File: src/rtl/switch_select_decoder_if.sv
// Switch/selection bundle between the raw board switches and the LED demux.
// Strobe semantics: o_Select_Valid is a one-cycle, registered pulse issued on
// the same edge that o_Select takes a new value. There is no ready; the
// consumer must sample o_Select on the cycle the pulse is high. o_Press_n and
// o_Release_n are one-cycle pulses coincident with the matching Stable edge.
interface switch_select_decoder_if;
  logic       i_Switch_1;
  logic       i_Switch_2;
  logic       o_Switch_1_Stable;
  logic       o_Switch_2_Stable;
  logic       o_Press_1;
  logic       o_Press_2;
  logic       o_Release_1;
  logic       o_Release_2;
  logic [1:0] o_Select;
  logic       o_Select_Valid;
  // Debounce FSM state per switch, for observation only.
  logic [1:0] o_Dbg_State_1;
  logic [1:0] o_Dbg_State_2;

  modport slave (
    input  i_Switch_1, i_Switch_2,
    output o_Switch_1_Stable, o_Switch_2_Stable,
    output o_Press_1, o_Press_2, o_Release_1, o_Release_2,
    output o_Select, o_Select_Valid,
    output o_Dbg_State_1, o_Dbg_State_2
  );

  modport master (
    output i_Switch_1, i_Switch_2,
    input  o_Switch_1_Stable, o_Switch_2_Stable,
    input  o_Press_1, o_Press_2, o_Release_1, o_Release_2,
    input  o_Select, o_Select_Valid,
    input  o_Dbg_State_1, o_Dbg_State_2
  );
endinterface

File: src/rtl/switch_select_decoder.sv
// Two-switch front end: synchronise, debounce, emit stable levels, press and
// release pulses, and a registered 2-bit select code with a change strobe.
module switch_select_decoder #(
  parameter int DEBOUNCE_LIMIT = 250000,
  parameter int CNT_WIDTH      = 24
) (
  input logic                    i_Clk,
  input logic                    i_Rst_L,
  switch_select_decoder_if.slave io_Sw
);

  typedef enum logic [1:0] {
    RELEASED        = 2'd0,
    CONFIRM_PRESS   = 2'd1,
    PRESSED         = 2'd2,
    CONFIRM_RELEASE = 2'd3
  } state_t;

  // Last count value before a confirmation completes; counter never passes it.
  localparam logic [CNT_WIDTH-1:0] LP_LAST = CNT_WIDTH'(DEBOUNCE_LIMIT - 1);
  localparam logic [CNT_WIDTH-1:0] LP_ONE  = CNT_WIDTH'(1);

  logic [1:0] w_Raw;
  logic [1:0] w_Stable;
  logic [1:0] w_Press;
  logic [1:0] w_Release;
  logic [1:0] w_Done;
  logic [3:0] w_State_Dbg;
  logic [1:0] r_Select;
  logic       r_Select_Valid;

  assign w_Raw = {io_Sw.i_Switch_2, io_Sw.i_Switch_1};

  for (genvar g = 0; g < 2; g++) begin : g_sw
    logic                 r_Sync_1;
    logic                 r_Sync_2;
    state_t               r_State;
    logic [CNT_WIDTH-1:0] r_Cnt;
    logic                 r_Stable;
    logic                 r_Press;
    logic                 r_Release;
    logic                 w_Done_Local;

    // Two-flop synchroniser for the asynchronous switch pin.
    always_ff @(posedge i_Clk or negedge i_Rst_L) begin
      if (!i_Rst_L) begin
        r_Sync_1 <= 1'b0;
        r_Sync_2 <= 1'b0;
      end else begin
        r_Sync_1 <= w_Raw[g];
        r_Sync_2 <= r_Sync_1;
      end
    end

    // High on the cycle whose edge completes a confirmation (Stable flips).
    assign w_Done_Local = (r_Cnt == LP_LAST) &&
                          (((r_State == CONFIRM_PRESS)   &&  r_Sync_2) ||
                           ((r_State == CONFIRM_RELEASE) && !r_Sync_2));

    // Debounce FSM with registered level and pulse outputs.
    always_ff @(posedge i_Clk or negedge i_Rst_L) begin
      if (!i_Rst_L) begin
        r_State   <= RELEASED;
        r_Cnt     <= '0;
        r_Stable  <= 1'b0;
        r_Press   <= 1'b0;
        r_Release <= 1'b0;
      end else begin
        r_Press   <= 1'b0;
        r_Release <= 1'b0;
        case (r_State)
          RELEASED: begin
            if (r_Sync_2) begin
              r_State <= CONFIRM_PRESS;
              r_Cnt   <= '0;
            end
          end
          CONFIRM_PRESS: begin
            if (!r_Sync_2) begin
              r_State <= RELEASED;
              r_Cnt   <= '0;
            end else if (r_Cnt == LP_LAST) begin
              r_State  <= PRESSED;
              r_Cnt    <= '0;
              r_Stable <= 1'b1;
              r_Press  <= 1'b1;
            end else begin
              r_Cnt <= r_Cnt + LP_ONE;
            end
          end
          PRESSED: begin
            if (!r_Sync_2) begin
              r_State <= CONFIRM_RELEASE;
              r_Cnt   <= '0;
            end
          end
          CONFIRM_RELEASE: begin
            if (r_Sync_2) begin
              r_State <= PRESSED;
              r_Cnt   <= '0;
            end else if (r_Cnt == LP_LAST) begin
              r_State   <= RELEASED;
              r_Cnt     <= '0;
              r_Stable  <= 1'b0;
              r_Release <= 1'b1;
            end else begin
              r_Cnt <= r_Cnt + LP_ONE;
            end
          end
          default: begin
            r_State <= RELEASED;
            r_Cnt   <= '0;
          end
        endcase
      end
    end

    assign w_Done[g]            = w_Done_Local;
    assign w_Stable[g]          = r_Stable;
    assign w_Press[g]           = r_Press;
    assign w_Release[g]         = r_Release;
    assign w_State_Dbg[2*g +: 2] = r_State;
  end

  // Select code follows the stable levels on the same edge; strobe on any flip.
  always_ff @(posedge i_Clk or negedge i_Rst_L) begin
    if (!i_Rst_L) begin
      r_Select       <= 2'b00;
      r_Select_Valid <= 1'b0;
    end else begin
      r_Select       <= w_Stable ^ w_Done;
      r_Select_Valid <= |w_Done;
    end
  end

  assign io_Sw.o_Switch_1_Stable = w_Stable[0];
  assign io_Sw.o_Switch_2_Stable = w_Stable[1];
  assign io_Sw.o_Press_1         = w_Press[0];
  assign io_Sw.o_Press_2         = w_Press[1];
  assign io_Sw.o_Release_1       = w_Release[0];
  assign io_Sw.o_Release_2       = w_Release[1];
  assign io_Sw.o_Select          = r_Select;
  assign io_Sw.o_Select_Valid    = r_Select_Valid;
  assign io_Sw.o_Dbg_State_1     = w_State_Dbg[1:0];
  assign io_Sw.o_Dbg_State_2     = w_State_Dbg[3:2];

endmodule

File: src/flat_wrapper.sv
// flat-port wrapper written by rule: the top's interface ports become plain ports
module switch_select_decoder_flat 
#(
  parameter int DEBOUNCE_LIMIT = 250000,
  parameter int CNT_WIDTH      = 24
)
  (i_Clk, i_Rst_L, io_Sw_i_Switch_1, io_Sw_i_Switch_2, io_Sw_o_Switch_1_Stable, io_Sw_o_Switch_2_Stable, io_Sw_o_Press_1, io_Sw_o_Press_2, io_Sw_o_Release_1, io_Sw_o_Release_2, io_Sw_o_Select, io_Sw_o_Select_Valid, io_Sw_o_Dbg_State_1, io_Sw_o_Dbg_State_2);
  switch_select_decoder_if io_Sw_i ();
  input logic i_Clk;
  input logic i_Rst_L;
  input wire logic [$bits(io_Sw_i.i_Switch_1)-1:0] io_Sw_i_Switch_1;
  input wire logic [$bits(io_Sw_i.i_Switch_2)-1:0] io_Sw_i_Switch_2;
  output wire logic [$bits(io_Sw_i.o_Switch_1_Stable)-1:0] io_Sw_o_Switch_1_Stable;
  output wire logic [$bits(io_Sw_i.o_Switch_2_Stable)-1:0] io_Sw_o_Switch_2_Stable;
  output wire logic [$bits(io_Sw_i.o_Press_1)-1:0] io_Sw_o_Press_1;
  output wire logic [$bits(io_Sw_i.o_Press_2)-1:0] io_Sw_o_Press_2;
  output wire logic [$bits(io_Sw_i.o_Release_1)-1:0] io_Sw_o_Release_1;
  output wire logic [$bits(io_Sw_i.o_Release_2)-1:0] io_Sw_o_Release_2;
  output wire logic [$bits(io_Sw_i.o_Select)-1:0] io_Sw_o_Select;
  output wire logic [$bits(io_Sw_i.o_Select_Valid)-1:0] io_Sw_o_Select_Valid;
  output wire logic [$bits(io_Sw_i.o_Dbg_State_1)-1:0] io_Sw_o_Dbg_State_1;
  output wire logic [$bits(io_Sw_i.o_Dbg_State_2)-1:0] io_Sw_o_Dbg_State_2;
  assign io_Sw_i.i_Switch_1 = io_Sw_i_Switch_1;
  assign io_Sw_i.i_Switch_2 = io_Sw_i_Switch_2;
  assign io_Sw_o_Switch_1_Stable = io_Sw_i.o_Switch_1_Stable;
  assign io_Sw_o_Switch_2_Stable = io_Sw_i.o_Switch_2_Stable;
  assign io_Sw_o_Press_1 = io_Sw_i.o_Press_1;
  assign io_Sw_o_Press_2 = io_Sw_i.o_Press_2;
  assign io_Sw_o_Release_1 = io_Sw_i.o_Release_1;
  assign io_Sw_o_Release_2 = io_Sw_i.o_Release_2;
  assign io_Sw_o_Select = io_Sw_i.o_Select;
  assign io_Sw_o_Select_Valid = io_Sw_i.o_Select_Valid;
  assign io_Sw_o_Dbg_State_1 = io_Sw_i.o_Dbg_State_1;
  assign io_Sw_o_Dbg_State_2 = io_Sw_i.o_Dbg_State_2;
  switch_select_decoder #(.DEBOUNCE_LIMIT(DEBOUNCE_LIMIT), .CNT_WIDTH(CNT_WIDTH)) u_core (.i_Clk(i_Clk), .i_Rst_L(i_Rst_L), .io_Sw(io_Sw_i));
endmodule
File: config.mk
export PLATFORM = asap7
export DESIGN_NAME = switch_select_decoder_flat
export DESIGN_NICKNAME = d
export VERILOG_FILES = /design/src/rtl/switch_select_decoder_if.sv /design/src/rtl/switch_select_decoder.sv /design/src/flat_wrapper.sv
export SDC_FILE = /design/constraint.sdc
export NUM_CORES = 1
export LEC_CHECK = 0
export ABC_CLOCK_PERIOD_IN_PS = 1040
export CORE_ASPECT_RATIO = 1.1
export CORE_MARGIN = 1
export CORE_UTILIZATION = 40
export CORNER = WC
export CTS_BUF_LIST = BUFx8_ASAP7_75t_R BUFx16f_ASAP7_75t_R
export CTS_CLUSTER_SIZE = 25
export DETAILED_ROUTE_END_ITERATION = 6
export DONT_BUFFER_PORTS = 1
export PLACE_DENSITY_LB_ADDON = 0.08
export SYNTH_ARGS = -nofsm -noshare
export SYNTH_HDL_FRONTEND = slang
export SYNTH_SLANG_ARGS = --single-unit
File: constraint.sdc
# times in ps, capacitances in fF
create_clock -name i_Clk -period 1040 [get_ports i_Clk]
set_clock_uncertainty 15 [all_clocks]
set_input_delay 104 -clock i_Clk [delete_from_list [all_inputs] [get_ports i_Clk]]
set_output_delay 104 -clock i_Clk [all_outputs]
set_load 2 [all_outputs]
File: asap7_excerpts/config.mk
# From asap7/config.mk (excerpt)
# The design's config.mk overrides what is set with ?=.
export DONT_USE_CELLS          = *x1p*_ASAP7* *xp*_ASAP7*
export DONT_USE_CELLS          += SDF* ICG*
export PLACE_DENSITY ?= 0.60
export MIN_ROUTING_LAYER       ?= M2
export MIN_CLK_ROUTING_LAYER   ?= M4
export MAX_ROUTING_LAYER       ?= M7
File: asap7_excerpts/tech.lef
# From asap7/lef/asap7_tech_1x_201209.lef (excerpt)
LAYER M2
  TYPE ROUTING ;
  DIRECTION HORIZONTAL ;
  WIDTH 0.018 ;
  PITCH 0.045 0.036 ;
END M2
LAYER M3
  TYPE ROUTING ;
  DIRECTION VERTICAL ;
  PITCH 0.036 ;
  WIDTH 0.018 ;
END M3
LAYER M4
  TYPE ROUTING ;
  DIRECTION HORIZONTAL ;
  PITCH 0.048 ;
  WIDTH 0.024 ;
END M4
LAYER M5
  TYPE ROUTING ;
  DIRECTION VERTICAL ;
  PITCH 0.048 ;
  WIDTH 0.024 ;
END M5
LAYER M6
  TYPE ROUTING ;
  DIRECTION HORIZONTAL ;
  PITCH 0.064 ;
  WIDTH 0.032 ;
END M6
LAYER M7
  TYPE ROUTING ;
  DIRECTION VERTICAL ;
  PITCH 0.064 ;
  WIDTH 0.032 ;
  TYPE ROUTING ;
  DIRECTION VERTICAL ;
END M7
# From asap7/lef/asap7sc7p5t_28_R_1x_220121a.lef (excerpt)
SITE asap7sc7p5t
  CLASS CORE ;
  SIZE 0.054 BY 0.270 ;
END asap7sc7p5t
File: asap7_excerpts/setRC.tcl
# From asap7/setRC.tcl (excerpt)
# Resistance in kohm and capacitance in fF, per um of wire. Final timing uses extracted values instead.
set_layer_rc -layer M2 -resistance 4.62311E-02 -capacitance 1.84542E-01
set_layer_rc -layer M3 -resistance 3.63251E-02 -capacitance 1.53955E-01
set_layer_rc -layer M4 -resistance 2.03083E-02 -capacitance 1.89434E-01
set_layer_rc -layer M5 -resistance 1.93005E-02 -capacitance 1.71593E-01
set_layer_rc -layer M6 -resistance 1.18619E-02 -capacitance 1.76146E-01
set_layer_rc -layer M7 -resistance 1.25311E-02 -capacitance 1.47030E-01
set_wire_rc -signal -resistance 3.23151E-02 -capacitance 1.73323E-01
set_wire_rc -clock -resistance 5.13971E-02 -capacitance 1.44549E-01
File: asap7_excerpts/cells.lib
/* Excerpt of the cell library that the flow read, with its values unchanged. Cells: for some kinds
   of gate, the type with the most total area after synthesis of the first run. Some cells of the
   worst setup path after synthesis of the first run are included. Some of that path's arcs have
   their delay table, in full. Where several tables fit an arc's edges, the slowest sets its delay;
   tables that set no delay on this path are left out. Units and nominal conditions, the same in
   each file, are given once. Everything else is left out. */
/* asap7/lib/NLDM/asap7sc7p5t_AO_RVT_SS_nldm_211120.lib.gz */
library (asap7sc7p5t_AO_RVT_SS_nldm_211120) {
  delay_model : table_lookup;
  capacitive_load_unit (1,ff);
  leakage_power_unit : "1pW";
  time_unit : "1ps";
  voltage_unit : "1V";
  input_threshold_pct_fall : 50;
  input_threshold_pct_rise : 50;
  nom_temperature : 100;
  nom_voltage : 0.63;
  output_threshold_pct_fall : 50;
  output_threshold_pct_rise : 50;
  slew_lower_threshold_pct_fall : 10;
  slew_lower_threshold_pct_rise : 10;
  slew_upper_threshold_pct_fall : 90;
  slew_upper_threshold_pct_rise : 90;
  operating_conditions (PVT_0P63V_100C) {
    process : 1;
    temperature : 100;
    voltage : 0.63;
  }
  lu_table_template (delay_template_7x7_x1) {
    variable_1 : input_net_transition;
    variable_2 : total_output_net_capacitance;
  }
  cell (AO211x2_ASAP7_75t_R) {
    area : 0.23328;
    pin (Y) {
      direction : output;
      function : "(A1 * A2) + (B) + (C)";
      timing () {
        related_pin : "C";
        timing_sense : positive_unate;
        timing_type : combinational;
        when : "(A1 * !A2 * !B)";
        cell_fall (delay_template_7x7_x1) {
          index_1 ("5, 10, 20, 40, 80, 160, 320");
          index_2 ("1.44, 2.88, 5.76, 11.52, 23.04, 46.08, 92.16");
          values ( \
            "34.6524, 39.9359, 48.6037, 63.7007, 92.1329, 148.094, 259.685", \
            "35.7212, 41.0149, 49.6756, 64.7889, 93.2046, 149.173, 260.764", \
            "38.1993, 43.502, 52.1666, 67.278, 95.7119, 151.694, 263.29", \
            "43.6756, 48.9364, 57.5958, 72.7372, 101.164, 157.14, 268.741", \
            "51.4716, 56.9572, 65.923, 81.3501, 109.862, 165.843, 277.428", \
            "61.172, 66.8746, 75.9662, 91.6801, 120.579, 176.93, 288.512", \
            "71.6999, 78.0909, 87.7361, 103.462, 132.068, 188.476, 300.725" \
          );
        }
      }
    }
    pin (A1) {
      direction : input;
      capacitance : 0.843544;
    }
    pin (A2) {
      direction : input;
      capacitance : 0.793978;
    }
    pin (B) {
      direction : input;
      capacitance : 0.768002;
    }
    pin (C) {
      direction : input;
      capacitance : 0.807729;
    }
  }
}
/* asap7/lib/NLDM/asap7sc7p5t_OA_RVT_SS_nldm_211120.lib.gz */
library (asap7sc7p5t_OA_RVT_SS_nldm_211120) {
  cell (OAI21x1_ASAP7_75t_R) {
    area : 0.11664;
    leakage_power () {
      value : 1909.21;
    }
    pin (Y) {
      direction : output;
      function : "(!A1 * !A2) + (!B)";
    }
    pin (A1) {
      direction : input;
      capacitance : 1.02824;
    }
    pin (A2) {
      direction : input;
      capacitance : 0.874367;
    }
    pin (B) {
      direction : input;
      capacitance : 1.16756;
    }
  }
}
/* asap7/lib/NLDM/asap7sc7p5t_SEQ_RVT_SS_nldm_220123.lib */
library (asap7sc7p5t_SEQ_RVT_SS_nldm_220123) {
  cell (DFFASRHQNx1_ASAP7_75t_R) {
    area : 0.37908;
    leakage_power () {
      value : 4004.39;
    }
    pin (QN) {
      direction : output;
      function : "IQN";
    }
    pin (CLK) {
      direction : input;
      capacitance : 0.433982;
    }
    pin (D) {
      direction : input;
      capacitance : 0.527811;
    }
    pin (RESETN) {
      direction : input;
      capacitance : 0.704025;
    }
    pin (SETN) {
      direction : input;
      capacitance : 1.02641;
    }
    ff (IQN,IQNN) {
      clear : "!SETN";
      clocked_on : "CLK";
      next_state : "!D";
      preset : "!RESETN";
    }
  }
}
/* asap7/lib/NLDM/asap7sc7p5t_SIMPLE_RVT_SS_nldm_211120.lib.gz */
library (asap7sc7p5t_SIMPLE_RVT_SS_nldm_211120) {
  lu_table_template (delay_template_7x7_x1) {
    variable_1 : input_net_transition;
    variable_2 : total_output_net_capacitance;
  }
  cell (AND3x1_ASAP7_75t_R) {
    area : 0.08748;
    leakage_power () {
      value : 1507.8;
    }
    pin (Y) {
      direction : output;
      function : "(A * B * C)";
    }
    pin (A) {
      direction : input;
      capacitance : 0.548668;
    }
    pin (B) {
      direction : input;
      capacitance : 0.511133;
    }
    pin (C) {
      direction : input;
      capacitance : 0.510343;
    }
  }
  cell (OR4x1_ASAP7_75t_R) {
    area : 0.10206;
    leakage_power () {
      value : 1032.95;
    }
    pin (Y) {
      direction : output;
      function : "(A) + (B) + (C) + (D)";
    }
    pin (A) {
      direction : input;
      capacitance : 0.553988;
    }
    pin (B) {
      direction : input;
      capacitance : 0.50988;
    }
    pin (C) {
      direction : input;
      capacitance : 0.505853;
    }
    pin (D) {
      direction : input;
      capacitance : 0.524946;
    }
  }
  cell (OR5x1_ASAP7_75t_R) {
    area : 0.11664;
    pin (Y) {
      direction : output;
      function : "(A) + (B) + (C) + (D) + (E)";
      timing () {
        related_pin : "E";
        timing_sense : positive_unate;
        timing_type : combinational;
        cell_fall (delay_template_7x7_x1) {
          index_1 ("5, 10, 20, 40, 80, 160, 320");
          index_2 ("0.72, 1.44, 2.88, 5.76, 11.52, 23.04, 46.08");
          values ( \
            "70.6392, 77.7301, 88.9244, 106.953, 137.914, 195.008, 306.718", \
            "71.802, 78.8959, 90.0949, 108.141, 139.049, 196.184, 307.888", \
            "73.7134, 80.7947, 91.9709, 110.042, 140.961, 198.074, 309.776", \
            "76.7967, 83.8743, 95.0801, 113.129, 144.065, 201.161, 312.884", \
            "81.9727, 89.0235, 100.183, 118.266, 149.24, 206.321, 318.036", \
            "88.1221, 95.5176, 107.078, 125.597, 156.849, 214.146, 325.878", \
            "95.083, 102.879, 114.881, 134.086, 166.15, 224.027, 336.241" \
          );
        }
      }
    }
    pin (A) {
      direction : input;
      capacitance : 0.483058;
    }
    pin (B) {
      direction : input;
      capacitance : 0.434739;
    }
    pin (C) {
      direction : input;
      capacitance : 0.433194;
    }
    pin (D) {
      direction : input;
      capacitance : 0.434474;
    }
    pin (E) {
      direction : input;
      capacitance : 0.47167;
    }
  }
  cell (XOR2x2_ASAP7_75t_R) {
    area : 0.16038;
    pin (Y) {
      direction : output;
      function : "(A * !B) + (!A * B)";
      timing () {
        related_pin : "B";
        timing_sense : negative_unate;
        timing_type : combinational;
        when : "A";
        cell_rise (delay_template_7x7_x1) {
          index_1 ("5, 10, 20, 40, 80, 160, 320");
          index_2 ("1.44, 2.88, 5.76, 11.52, 23.04, 46.08, 92.16");
          values ( \
            "48.0497, 54.0224, 64.3337, 83.3886, 120.534, 194.388, 341.919", \
            "49.7618, 55.7399, 66.0487, 85.1053, 122.241, 196.098, 343.629", \
            "53.2917, 59.2748, 69.5745, 88.6406, 125.774, 199.636, 347.158", \
            "59.9333, 65.8999, 76.2168, 95.2754, 132.416, 206.286, 353.81", \
            "69.838, 75.7896, 86.1243, 105.15, 142.285, 216.159, 363.678", \
            "83.8464, 89.8655, 100.182, 119.226, 156.364, 230.307, 377.755", \
            "102.934, 108.948, 119.326, 138.453, 175.631, 249.431, 397.015" \
          );
        }
      }
    }
    pin (A) {
      direction : input;
      capacitance : 0.847255;
    }
    pin (B) {
      direction : input;
      capacitance : 0.901156;
    }
  }
}
# The excerpt's cells in the synthesized netlist of the first run
# synth_cells_by_type
lib_cell,count,area_um2
DFFASRHQNx1,65,24.640
AND3x1,35,3.062
OR4x1,21,2.143
OAI21x1,18,2.100
XOR2x2,11,1.764
AO211x2,2,0.467
OR5x1,4,0.467
other types (23),157,13.836
all cells,313,48.478

# Slew, load and delay along the worst setup path after synthesis of the first run
# Ideal clock, no wire load.
# synth_path_start
path_kind,register to register
launch_clk_at_ps,0.0
# synth_path_arcs
lib_cell,pins,edge_in_out,input_transition_ps,load_fF,arc_delay_ps
DFFASRHQNx1,CLK to QN,rise to fall,0.0,4.16,111.2
OR5x1,E to Y,fall to fall,72.1,1.76,90.5
AO211x2,C to Y,fall to fall,37.9,1.56,43.5
BUFx2,A to Y,fall to fall,18.2,6.21,46.0
OR4x1,B to Y,fall to fall,37.7,2.27,71.9
XOR2x2,B to Y,fall to rise,38.6,0.49,55.5
AND2x2,B to Y,rise to rise,14.2,0.53,27.4
# synth_path_end
t_arrival_ps,446.0
required_ps,991.1
setup_slack_ps,545.1

==> impl_results.md, run 1 <==
- FF+latch count, synth: 65
- Distinct cells, synth: 30
- DRC viols: 0
- FP Rows: 42
- Crit path DAT: 648 ps
- Via density: 6.50
- Crit end category: flip-flop
- R2R Setup Slk: 443 ps
- Drt pass-1 iters: 3
- Clk slew on worst S/H paths: 21 ps
- Switching share of power: 29.4%
- Layout cell share with drive strength beyond 1: 17.4%
- Sw Pwr: 0.0000259 W
- Hold depth: 1
- Sequential-to-total area share from yosys stat: 50.8%
- Initial core utilization: 41.0%
- R2r startpoint: u_core.g_sw[0].r_Cnt[12]$_DFFE_PN0P_
- Comb power frac: 6.7%
- FMAX: 1670 MHz
- Slew Viols, Final: 0
- Top FF cell, synth: DFFASRHQNx1
- Startpoint Class: flip-flop
- Worst R2R End: u_core.g_sw[0].r_Cnt[8]$_DFFE_PN0P_
- Worst-Skew Late Latency: 75 ps
- Max transition margin: 25.9%
- Synth Instances: 313
- H-tree depth: 3
- Count leader, synth: DFFASRHQNx1
- Post-synth top area share: 50.8%
- TNS Setup: 0 ps
- DP HPWL: 555 um
- Number of nets with antenna violations after routing: 0
- Antenna Cells: 0
- RSZ-0062 raised after global routing: no
- CTS tree: built
- Min-delay src: io_Sw_i_Switch_2
- Crit path required time: 1090 ps
- DIE HEIGHT: 13.5 um
- Clk sinks: 65
- Via count: 3041
- DR iter-0 viols: 70
- PnR Total Power: 0.0000878 W
- GRT Util Overall: 6.23%
- Worst-Margin Slew: 237 ps
- Reg power frac: 39.6%
- Synthesis-to-layout area growth: 13.7%
- Die X-Extent: 12.5 um
- Outcome: finished clean
- Final period util: 57.5%
- Largest net degree at the start of global routing: 66
- M2 Wirelength: 306 um
- Final min period: 597 ps
- Port Buffers: 0
- # fillers: 624
- Die ar.: 169 um^2
- M3 routed WL: 430 um
- Placer Congestion: 0.496
- Hold worst-path end: u_core.g_sw[1].r_Sync_1$_DFF_PN0_
- Leakage: 528 nW
- Overflow after GRT: 0
- Final setup fails: 0
- Int Power: 0.0000614 W
- Placeable Area: 118 um^2
- Cells on worst reg2reg path: 5
- Clk root buf: BUFx8
- Final Hold Viols: 0
- Crit-path max FO: 21
- Yosys warnings: 1
- Ports: 17
- First-pass GRT wire length: 1.33 mm
- Main area contributors after synthesis: DFFASRHQNx1 (51%), AND3x1 (6.3%), OR4x1 (4.4%), OAI21x1 (4.3%), XOR2x2 (3.6%)
- Vias in the first global route: 2780
- Final core occ: 46.6%
- FFs w/ async S/R, synth: 100%
- Clock tree buffer depth: 2
- Crit Path Class: reg2reg
- Mean Syn Cell Area: 0.155 um^2
- Post-synth top area cell: DFFASRHQNx1
- Post-synth top cells: DFFASRHQNx1 (65), AND3x1 (35), INVx1 (30)
- Clock power share: 53.7%
- Hold crit path type: in2reg
- Final WL: 806 um
- Routed length per instance: 1.72 um
- Max VDD drop: 0.801 mV
- Max cap viols: 0
- Pwr/cell area: 1590 nW/um^2
- Wire length on M4: 51 um
- Inserted Clock Buffers: 9
- Layout net count: 384
- Syn Std Cell Area: 48.5 um^2
[placed cells by master, fill, tap and decap left out, drive strengths merged, types with 11 or more instances in the layout]
cell type / Yosys / final
OR4: 21 / 21
OAI21: 18 / 18
INV: 30 / 35
TIEHI: 1 / 65
XOR2: 11 / 11
AND2: 17 / 17
AND3: 35 / 35
NAND2: 15 / 15
DFFASRHQN: 65 / 65
BUF: 11 / 13
OR3: 20 / 20
AND4: 13 / 13
[cell families after synthesis]
logic type / share of synthesized area [%]
simple gates: 28.9
other cells: 0.0902
flops: 50.8
xor+xnor: 5.95
buf+inv: 4.72
compound gates: 9.53
[flip-flops by register name (all words and copies together) (netlist names)]
name / cells
u_core.g_sw.r_Sync_1: 2
u_core.io_Sw.o_Select_Valid: 1
u_core.io_Sw.o_Select: 2
u_core.io_Sw.o_Dbg_State_2: 2
u_core.io_Sw.o_Switch_1_Stable: 1
u_core.io_Sw.o_Release_1: 1
u_core.io_Sw.o_Press_2: 1
u_core.g_sw.r_Cnt: 48
u_core.io_Sw.o_Release_2: 1
u_core.io_Sw.o_Switch_2_Stable: 1
u_core.g_sw.r_Sync_2: 2
u_core.io_Sw.o_Press_1: 1
u_core.io_Sw.o_Dbg_State_1: 2
[per-stage QoR]
| step | cell area, um^2 | hold WS [ps] | worst slack, ps | instances |
|---|---|---|---|---|
| detailed placement | 52.8 | 53.0 | 443 | 450 |
| finish | 55.1 | 14.5 | 443 | 468 |
| CTS | 55.1 | 12.9 | 442 | 468 |
| global placement | 52.8 | 52.8 | 447 | 450 |
| floorplan | 51.3 | 52.2 | 545 | 377 |
| global route | 55.1 | 9.89 | 422 | 468 |
[layout make-up]
class	instances	area [um^2]	share of cell area [%]
clock inverters	5	0.292	0.529
inverters	30	1.31	2.38
flip-flops and latches	65	24.6	44.7
tie cells	65	2.84	5.16
well taps	84	2.45	4.44
multi-input cells	206	21.5	39.0
clock buffers	10	1.75	3.17
repair buffers	3	0.321	0.582
[repair_timing]
action / 4_1_cts / 5_1_grt
endpoints found under the setup margin: 0 / 0
hold buffers: 3 / 0
setup buffers: 0 / 0
endpoints found under the hold margin: 67 / 0
[critical path, cell delays in order (launching register included)]
cell and delay [ps]:
DFFASRHQNx1 119, OR4x1 68, OR4x1 62, OR4x1 101, AO21x1 113, OA211x2 105
[worst max-delay path by stage]
stage,startpoint,endpoint,slack (ps)
CTS,u_core.g_sw[0].r_Cnt[12]$_DFFE_PN0P_,u_core.g_sw[0].r_Cnt[8]$_DFFE_PN0P_,442
finish,u_core.g_sw[0].r_Cnt[12]$_DFFE_PN0P_,u_core.g_sw[0].r_Cnt[8]$_DFFE_PN0P_,443
floorplan,u_core.g_sw[1].r_Cnt[0]$_DFFE_PN0P_,u_core.g_sw[1].r_Cnt[15]$_DFFE_PN0P_,545
global placement,u_core.g_sw[0].r_Cnt[7]$_DFFE_PN0P_,u_core.g_sw[0].r_Cnt[8]$_DFFE_PN0P_,447
global route,u_core.g_sw[0].r_Cnt[7]$_DFFE_PN0P_,u_core.g_sw[0].r_Cnt[8]$_DFFE_PN0P_,422
detailed placement,u_core.g_sw[0].r_Cnt[7]$_DFFE_PN0P_,u_core.g_sw[0].r_Cnt[8]$_DFFE_PN0P_,443
[metal layers]
metal	vias up	global-route usage, %	share of wire [%]
M1	1164	-	-
M2	1761	13.5	38
M3	94	12.9	53
M4	22	2.15	6.3
M5	0	1.92	2.4
M6	0	0	0
M7	-	0	0
[power by group through the flow]
stage                     Combinational, W   Clock, W  Sequential (W)
after floorplan                 0.00000465          0       0.0000353
after global placement          0.00000451          0       0.0000355
after detailed placement        0.00000453          0       0.0000355
after CTS                       0.00000589  0.0000485       0.0000348
after global routing            0.00000638  0.0000505       0.0000348
final                           0.00000585  0.0000472       0.0000348
Power figures use the tool's default switching activity.
==> run 2, diff against run 1 <==
Settings changed: ABC_CLOCK_PERIOD_IN_PS 1040 to 510.
Clock period 1040 ps to 510 ps, I/O delays scaled along.
==> impl_results.md, run 2 (same netlist as run 1, synthesis figures left out) <==
- DR iter-0 viols: 50 (was 70)
- Sw Pwr: 0.0000595 W (was 0.0000259 W)
- Hold crit path type: in2async (was in2reg)
- DRC viols: 0 (unchanged)
- GRT Util Overall: 6.54% (was 6.23%)
- Startpoint Class: flip-flop (unchanged)
- Max VDD drop: 1.74 mV (was 0.801 mV)
- Max transition margin: 58.4% (was 25.9%)
- Leakage: 585 nW (was 528 nW)
- Final period util: 95.1% (was 57.5%)
- R2r startpoint: u_core.g_sw[0].r_Cnt[12]$_DFFE_PN0P_ (unchanged)
- Die X-Extent: 12.5 um (unchanged)
- Via density: 6.31 (was 6.50)
- Comb power frac: 8.0% (was 6.7%)
- Max reg flops: 48 (unchanged)
- Pwr/cell area: 3170 nW/um^2 (was 1590 nW/um^2)
- Worst path cell trace: OR4x1 -> OR4x1 -> OR4x1 -> BUFx2 -> OR3x1 -> XNOR2x2 (was OR4x1 -> OR4x1 -> OR4x1 -> AO21x1 -> OA211x2)
- FP Rows: 42 (unchanged)
- Most frequent cells in the layout: DFFASRHQNx1 (65), TIEHIx1 (65), BUFx2 (39) (was DFFASRHQNx1 (65), TIEHIx1 (65), AND3x1 (35))
- CTS tree: built (unchanged)
- H-tree depth: 3 (unchanged)
- Fin Hold WS: 0.198 ps (was 14.5 ps)
- Routed length per instance: 1.69 um (was 1.72 um)
- Overflow after GRT: 0 (unchanged)
- Drt pass-1 iters: 4 (was 3)
- Layout cell share with drive strength beyond 1: 25.7% (was 17.4%)
- Int Power: 0.000124 W (was 0.0000614 W)
- Reg power frac: 37.9% (was 39.6%)
- Layout net count: 423 (was 384)
- DP HPWL: 613 um (was 555 um)
- Most flops, register: u_core.g_sw.r_Cnt (unchanged)
- Worst-Skew Late Latency: 76 ps (was 75 ps)
- Max cap viols: 0 (unchanged)
- Via count: 3203 (was 3041)
- Crit end category: flip-flop (unchanged)
- Worst-Margin Slew: 133 ps (was 237 ps)
- Clk slew on worst S/H paths: 23 ps (was 21 ps)
- Crit Path Class: reg2reg (unchanged)
- RSZ-0062 raised after global routing: no (unchanged)
- Crit path DAT: 516 ps (was 648 ps)
- Initial core utilization: 41.0% (unchanged)
- Final min period: 485 ps (was 597 ps)
- Inserted Clock Buffers: 9 (unchanged)
- DIE HEIGHT: 13.5 um (unchanged)
- Outcome: finished clean (unchanged)
- Largest net degree at the start of global routing: 66 (unchanged)
- Clk root buf: BUFx8 (unchanged)
- Crit path required time: 541 ps (was 1090 ps)
- Worst R2R End: u_core.io_Sw.o_Select[0]$_DFF_PN0_ (was u_core.g_sw[0].r_Cnt[8]$_DFFE_PN0P_)
- First-pass GRT wire length: 1.39 mm (was 1.33 mm)
- Crit-path max FO: 5 (was 21)
- Vias in the first global route: 3023 (was 2780)
- Clk sinks: 65 (unchanged)
- Clock power share: 54.1% (was 53.7%)
- Final Hold Viols: 0 (unchanged)
- Placer Congestion: 0.499 (was 0.496)
- TNS Setup: 0 ps (unchanged)
- Number of nets with antenna violations after routing: 0 (unchanged)
- Slew Viols, Final: 0 (unchanged)
- Antenna Cells: 0 (unchanged)
- Top cell by count, worst path: OR4x1 (unchanged)
- Final setup fails: 0 (unchanged)
- Port Buffers: 0 (unchanged)
- Clock tree buffer depth: 2 (unchanged)
- Ports: 17 (unchanged)
- Placeable Area: 118 um^2 (unchanged)
- Cells on worst reg2reg path: 6 (was 5)
- Synthesis-to-layout area growth: 19.9% (was 13.7%)
- Die ar.: 169 um^2 (unchanged)
- FMAX: 2060 MHz (was 1670 MHz)
- Critical path launch point: u_core.g_sw[0].r_Cnt[12]$_DFFE_PN0P_ (unchanged)
- Worst path slowest cell: DFFASRHQNx1 (unchanged)
- Final WL: 861 um (was 806 um)
- Largest stage delay on the critical path: 111 ps (was 119 ps)
- Switching share of power: 32.2% (was 29.4%)
- R2R Setup Slk: 25 ps (was 443 ps)
- # fillers: 630 (was 624)
run 2: changes by cell type in the layout (fill, tap and decap cells not counted):
cell / before / now
BUFx2: 2 / 39
BUFx3: 0 / 1
BUFx6f: 0 / 1
BUFx8: 11 / 10
INVx1: 32 / 30
INVx3: 2 / 3
INVx4: 0 / 2
INVx5: 0 / 1
run 2: worst max-delay path by stage:
stage                                                end  slack [ps]
floorplan           u_core.g_sw[1].r_Cnt[15]$_DFFE_PN0P_          15
global placement      u_core.io_Sw.o_Select[0]$_DFF_PN0_          31
detailed placement    u_core.io_Sw.o_Select[0]$_DFF_PN0_          30
CTS                   u_core.io_Sw.o_Select[0]$_DFF_PN0_          27
global route          u_core.io_Sw.o_Select[0]$_DFF_PN0_          19
finish                u_core.io_Sw.o_Select[0]$_DFF_PN0_          25
run 2: cell type report:
type	instances	area, um^2	share of cell area, %
clock inverters	7	0.554	0.953
tie cells	65	2.84	4.89
repair buffers	42	3.25	5.59
flip-flops and latches	65	24.6	42.4
multi-input cells	206	21.5	37.0
inverters	30	1.31	2.26
well taps	84	2.45	4.21
clock buffers	9	1.57	2.71
run 2: power groups by stage:
stage                     sequential, W  clock (W)  combinational (W)
after CTS                     0.0000699   0.000101          0.0000149
after global routing          0.0000699   0.000106          0.0000160
after global placement        0.0000715          0          0.0000115
final                         0.0000699  0.0000998          0.0000148
after floorplan               0.0000719          0         0.00000907
after detailed placement      0.0000715          0          0.0000115
run 2: what timing repair did:
item / CTS / global route
setup endpoints to repair: 0 / 0
hold endpoints to repair: 67 / 0
setup buffers: 0 / 0
hold buffers: 8 / 0
run 2: critical path: cells and delay by family, from the launching register on:
family                 cells  cell delay [ps]
AND/OR/NAND/NOR            4              243
flip-flops                 1              111
XOR/XNOR                   1               44
buffers and inverters      1               42
run 2: metrics by stage:
step / power, W / setup WS (ps) / instances / area (um^2) / utilization, %
after floorplan: 0.0000809 / 15.1 / 377 / 51.3 / -
after global placement: 0.0000830 / 30.9 / 484 / 55.3 / 46.8
after detailed placement: 0.0000830 / 29.9 / 484 / 55.3 / 46.8
after CTS: 0.000186 / 27.0 / 508 / 58.1 / 49.2
after global routing: 0.000192 / 18.8 / 508 / 58.1 / 49.2
final: 0.000184 / 25.2 / 508 / 58.1 / 49.2
run 2: routing by layer:
layer	wire, um	global-route usage [%]	up-vias
M4	48	1.62	22
M1	-	-	1243
M2	342	13.8	1833
M7	0	0	-
M6	0	0	0
M5	24	2.78	0
M3	445	13.7	105
==> run 3, diff against run 2 <==
Settings changed: CTS_BUF_LIST BUFx8_ASAP7_75t_R BUFx16f_ASAP7_75t_R to BUFx16f_ASAP7_75t_R, MAX_ROUTING_LAYER from default to M5.
==> impl_results.md, run 3 (same netlist as run 1, synthesis figures left out) <==
- Outcome: finished clean (unchanged)
- Max cap viols: 0 (unchanged)
- Crit path DAT: 501 ps (was 516 ps)
- Max transition margin: 45.6% (was 58.4%)
- FMAX: 2070 MHz (was 2060 MHz)
- Multi-input gate area: 21.5 um^2 (unchanged)
- Number of nets with antenna violations after routing: 0 (unchanged)
- Max reg flops: 48 (unchanged)
- Die ar.: 169 um^2 (unchanged)
- Most flops, register: u_core.g_sw.r_Cnt (unchanged)
- Placer Congestion: 0.517 (was 0.499)
- Max VDD drop: 2.40 mV (was 1.74 mV)
- Crit Path Class: reg2reg (unchanged)
- CTS Hold Buffers Added: 8 (unchanged)
- Slew Viols, Final: 0 (unchanged)
- Crit end category: flip-flop (unchanged)
- Port Buffers: 0 (unchanged)
- First-pass GRT wire length: 1.40 mm (was 1.39 mm)
- Routed length per instance: 1.68 um (was 1.69 um)
- Layout net count: 423 (unchanged)
- Most frequent cells in the layout: DFFASRHQNx1 (65), TIEHIx1 (65), BUFx2 (39) (unchanged)
- Final period util: 94.8% (was 95.1%)
- Worst-Margin Slew: 174 ps (was 133 ps)
- Drt pass-1 iters: 2 (was 4)
- DIE HEIGHT: 13.5 um (unchanged)
- Synthesis-to-layout area growth: 22.4% (was 19.9%)
- Clk slew on worst S/H paths: 14 ps (was 23 ps)
- Final Hold Viols: 0 (unchanged)
- Ports: 17 (unchanged)
- Antenna Cells: 0 (unchanged)
- Initial core utilization: 41.0% (unchanged)
- Overflow after GRT: 0 (unchanged)
- Via density: 6.26 (was 6.31)
- Via count: 3182 (was 3203)
- Pwr/cell area: 3980 nW/um^2 (was 3170 nW/um^2)
- Startpoint Class: flip-flop (unchanged)
- Crit-path max FO: 5 (unchanged)
- DRC viols: 0 (unchanged)
- DP HPWL: 613 um (about the same)
- Register area: 24.6 um^2 (unchanged)
- GRT Util Overall: 8.56% (was 6.54%)
- Vias in the first global route: 2987 (was 3023)
- Die X-Extent: 12.5 um (unchanged)
- Worst-Skew Late Latency: 66 ps (was 76 ps)
- Final min period: 483 ps (was 485 ps)
- Placeable Area: 118 um^2 (unchanged)
- Hold crit path type: in2async (unchanged)
- CTS tree: built (unchanged)
- # fillers: 641 (was 630)
- Clk sinks: 65 (unchanged)
- Inserted Clock Buffers: 9 (unchanged)
- TNS Setup: 0 ps (unchanged)
- Leakage: 617 nW (was 585 nW)
- Final WL: 853 um (was 861 um)
- RSZ-0062 raised after global routing: no (unchanged)
- Layout cell share with drive strength beyond 1: 25.5% (was 25.7%)
- H-tree depth: 3 (unchanged)
- DR iter-0 viols: 65 (was 50)
- FP Rows: 42 (unchanged)
- Final setup fails: 0 (unchanged)
- Clk root buf: BUFx16f (was BUFx8)
- Largest net degree at the start of global routing: 66 (unchanged)
- Crit path required time: 528 ps (was 541 ps)
- PnR Total Power: 0.000236 W (was 0.000184 W)
- Clock tree buffer depth: 2 (unchanged)
- Post-CTS setup buffer count: 0 (unchanged)
## run 3: cell count changes in the layout (fill, tap and decap cells not counted)
cell / previous run / this run
BUFx16f: 0 / 9
BUFx8: 10 / 1
INVx1: 30 / 31
INVx2: 1 / 3
INVx3: 3 / 2
INVx4: 2 / 1
INVx5: 1 / 0
## run 3: through the flow
stage	hold WS [ps]	util, %	cell area, um^2	std cells	setup WS [ps]
2_1_floorplan	7.75	-	51.3	377	15.1
3_5_place_dp	9.89	46.8	55.3	484	29.4
3_3_place_gp	9.77	46.8	55.3	484	30.8
5_1_grt	0.675	50.2	59.3	508	18.8
6_report	1.78	50.2	59.3	508	26.5
4_1_cts	18.8	50.2	59.3	508	26.6
## run 3: critical path, cell delays in order (launching register included)
cell and delay, ps:
DFFASRHQNx1 108, OR4x1 65, OR4x1 62, OR4x1 66, BUFx2 43, OR3x1 48, XNOR2x2 44
## run 3: area by class of cell
cell class | instances | area share [%]
Timing Repair Buffer | 42 | 5.48
Multi-Input combinational cell | 206 | 36.2
Tie cell | 65 | 4.79
Inverter | 30 | 2.21
Clock inverter | 7 | 0.762
Clock buffer | 9 | 4.86
Sequential cell | 65 | 41.5
Tap cell | 84 | 4.13
## run 3: worst paths after layout
check	from	end	slack [ps]	cells past startpoint
min in group i_Clk	io_Sw_i_Switch_1	u_core.g_sw[0].r_Sync_1$_DFF_PN0_	24	3
setup / recovery	u_core.g_sw[0].r_Cnt[12]$_DFFE_PN0P_	u_core.io_Sw.o_Select[0]$_DFF_PN0_	27	6
hold / removal	i_Rst_L	u_core.g_sw[1].r_Cnt[20]$_DFFE_PN0P_	2	2
max in group asynchronous	i_Rst_L	u_core.g_sw[0].r_Cnt[3]$_DFFE_PN0P_	413	2
hold reg to reg	u_core.g_sw[1].r_Sync_1$_DFF_PN0_	u_core.g_sw[1].r_Sync_2$_DFF_PN0_	53	1
setup reg to reg	u_core.g_sw[0].r_Cnt[12]$_DFFE_PN0P_	u_core.io_Sw.o_Select[0]$_DFF_PN0_	27	6
## run 3: layer usage
metal / vias up / global-route usage (%) / routed length (um)
M1: 1243 / - / -
M2: 1818 / 13.8 / 337
M7: - / - / 0
M3: 101 / 13.9 / 448
M5: 0 / 2.24 / 21
M6: 0 / - / 0
M4: 20 / 2.10 / 46
## run 3: power breakdown
| part | switching (W) | internal, W |
|---|---|---|
| Combinational | 0.0000102 | 0.00000412 |
| Sequential | 0.000000976 | 0.0000692 |
| Clock | 0.0000534 | 0.0000977 |
| Total | 0.0000646 | 0.000171 |
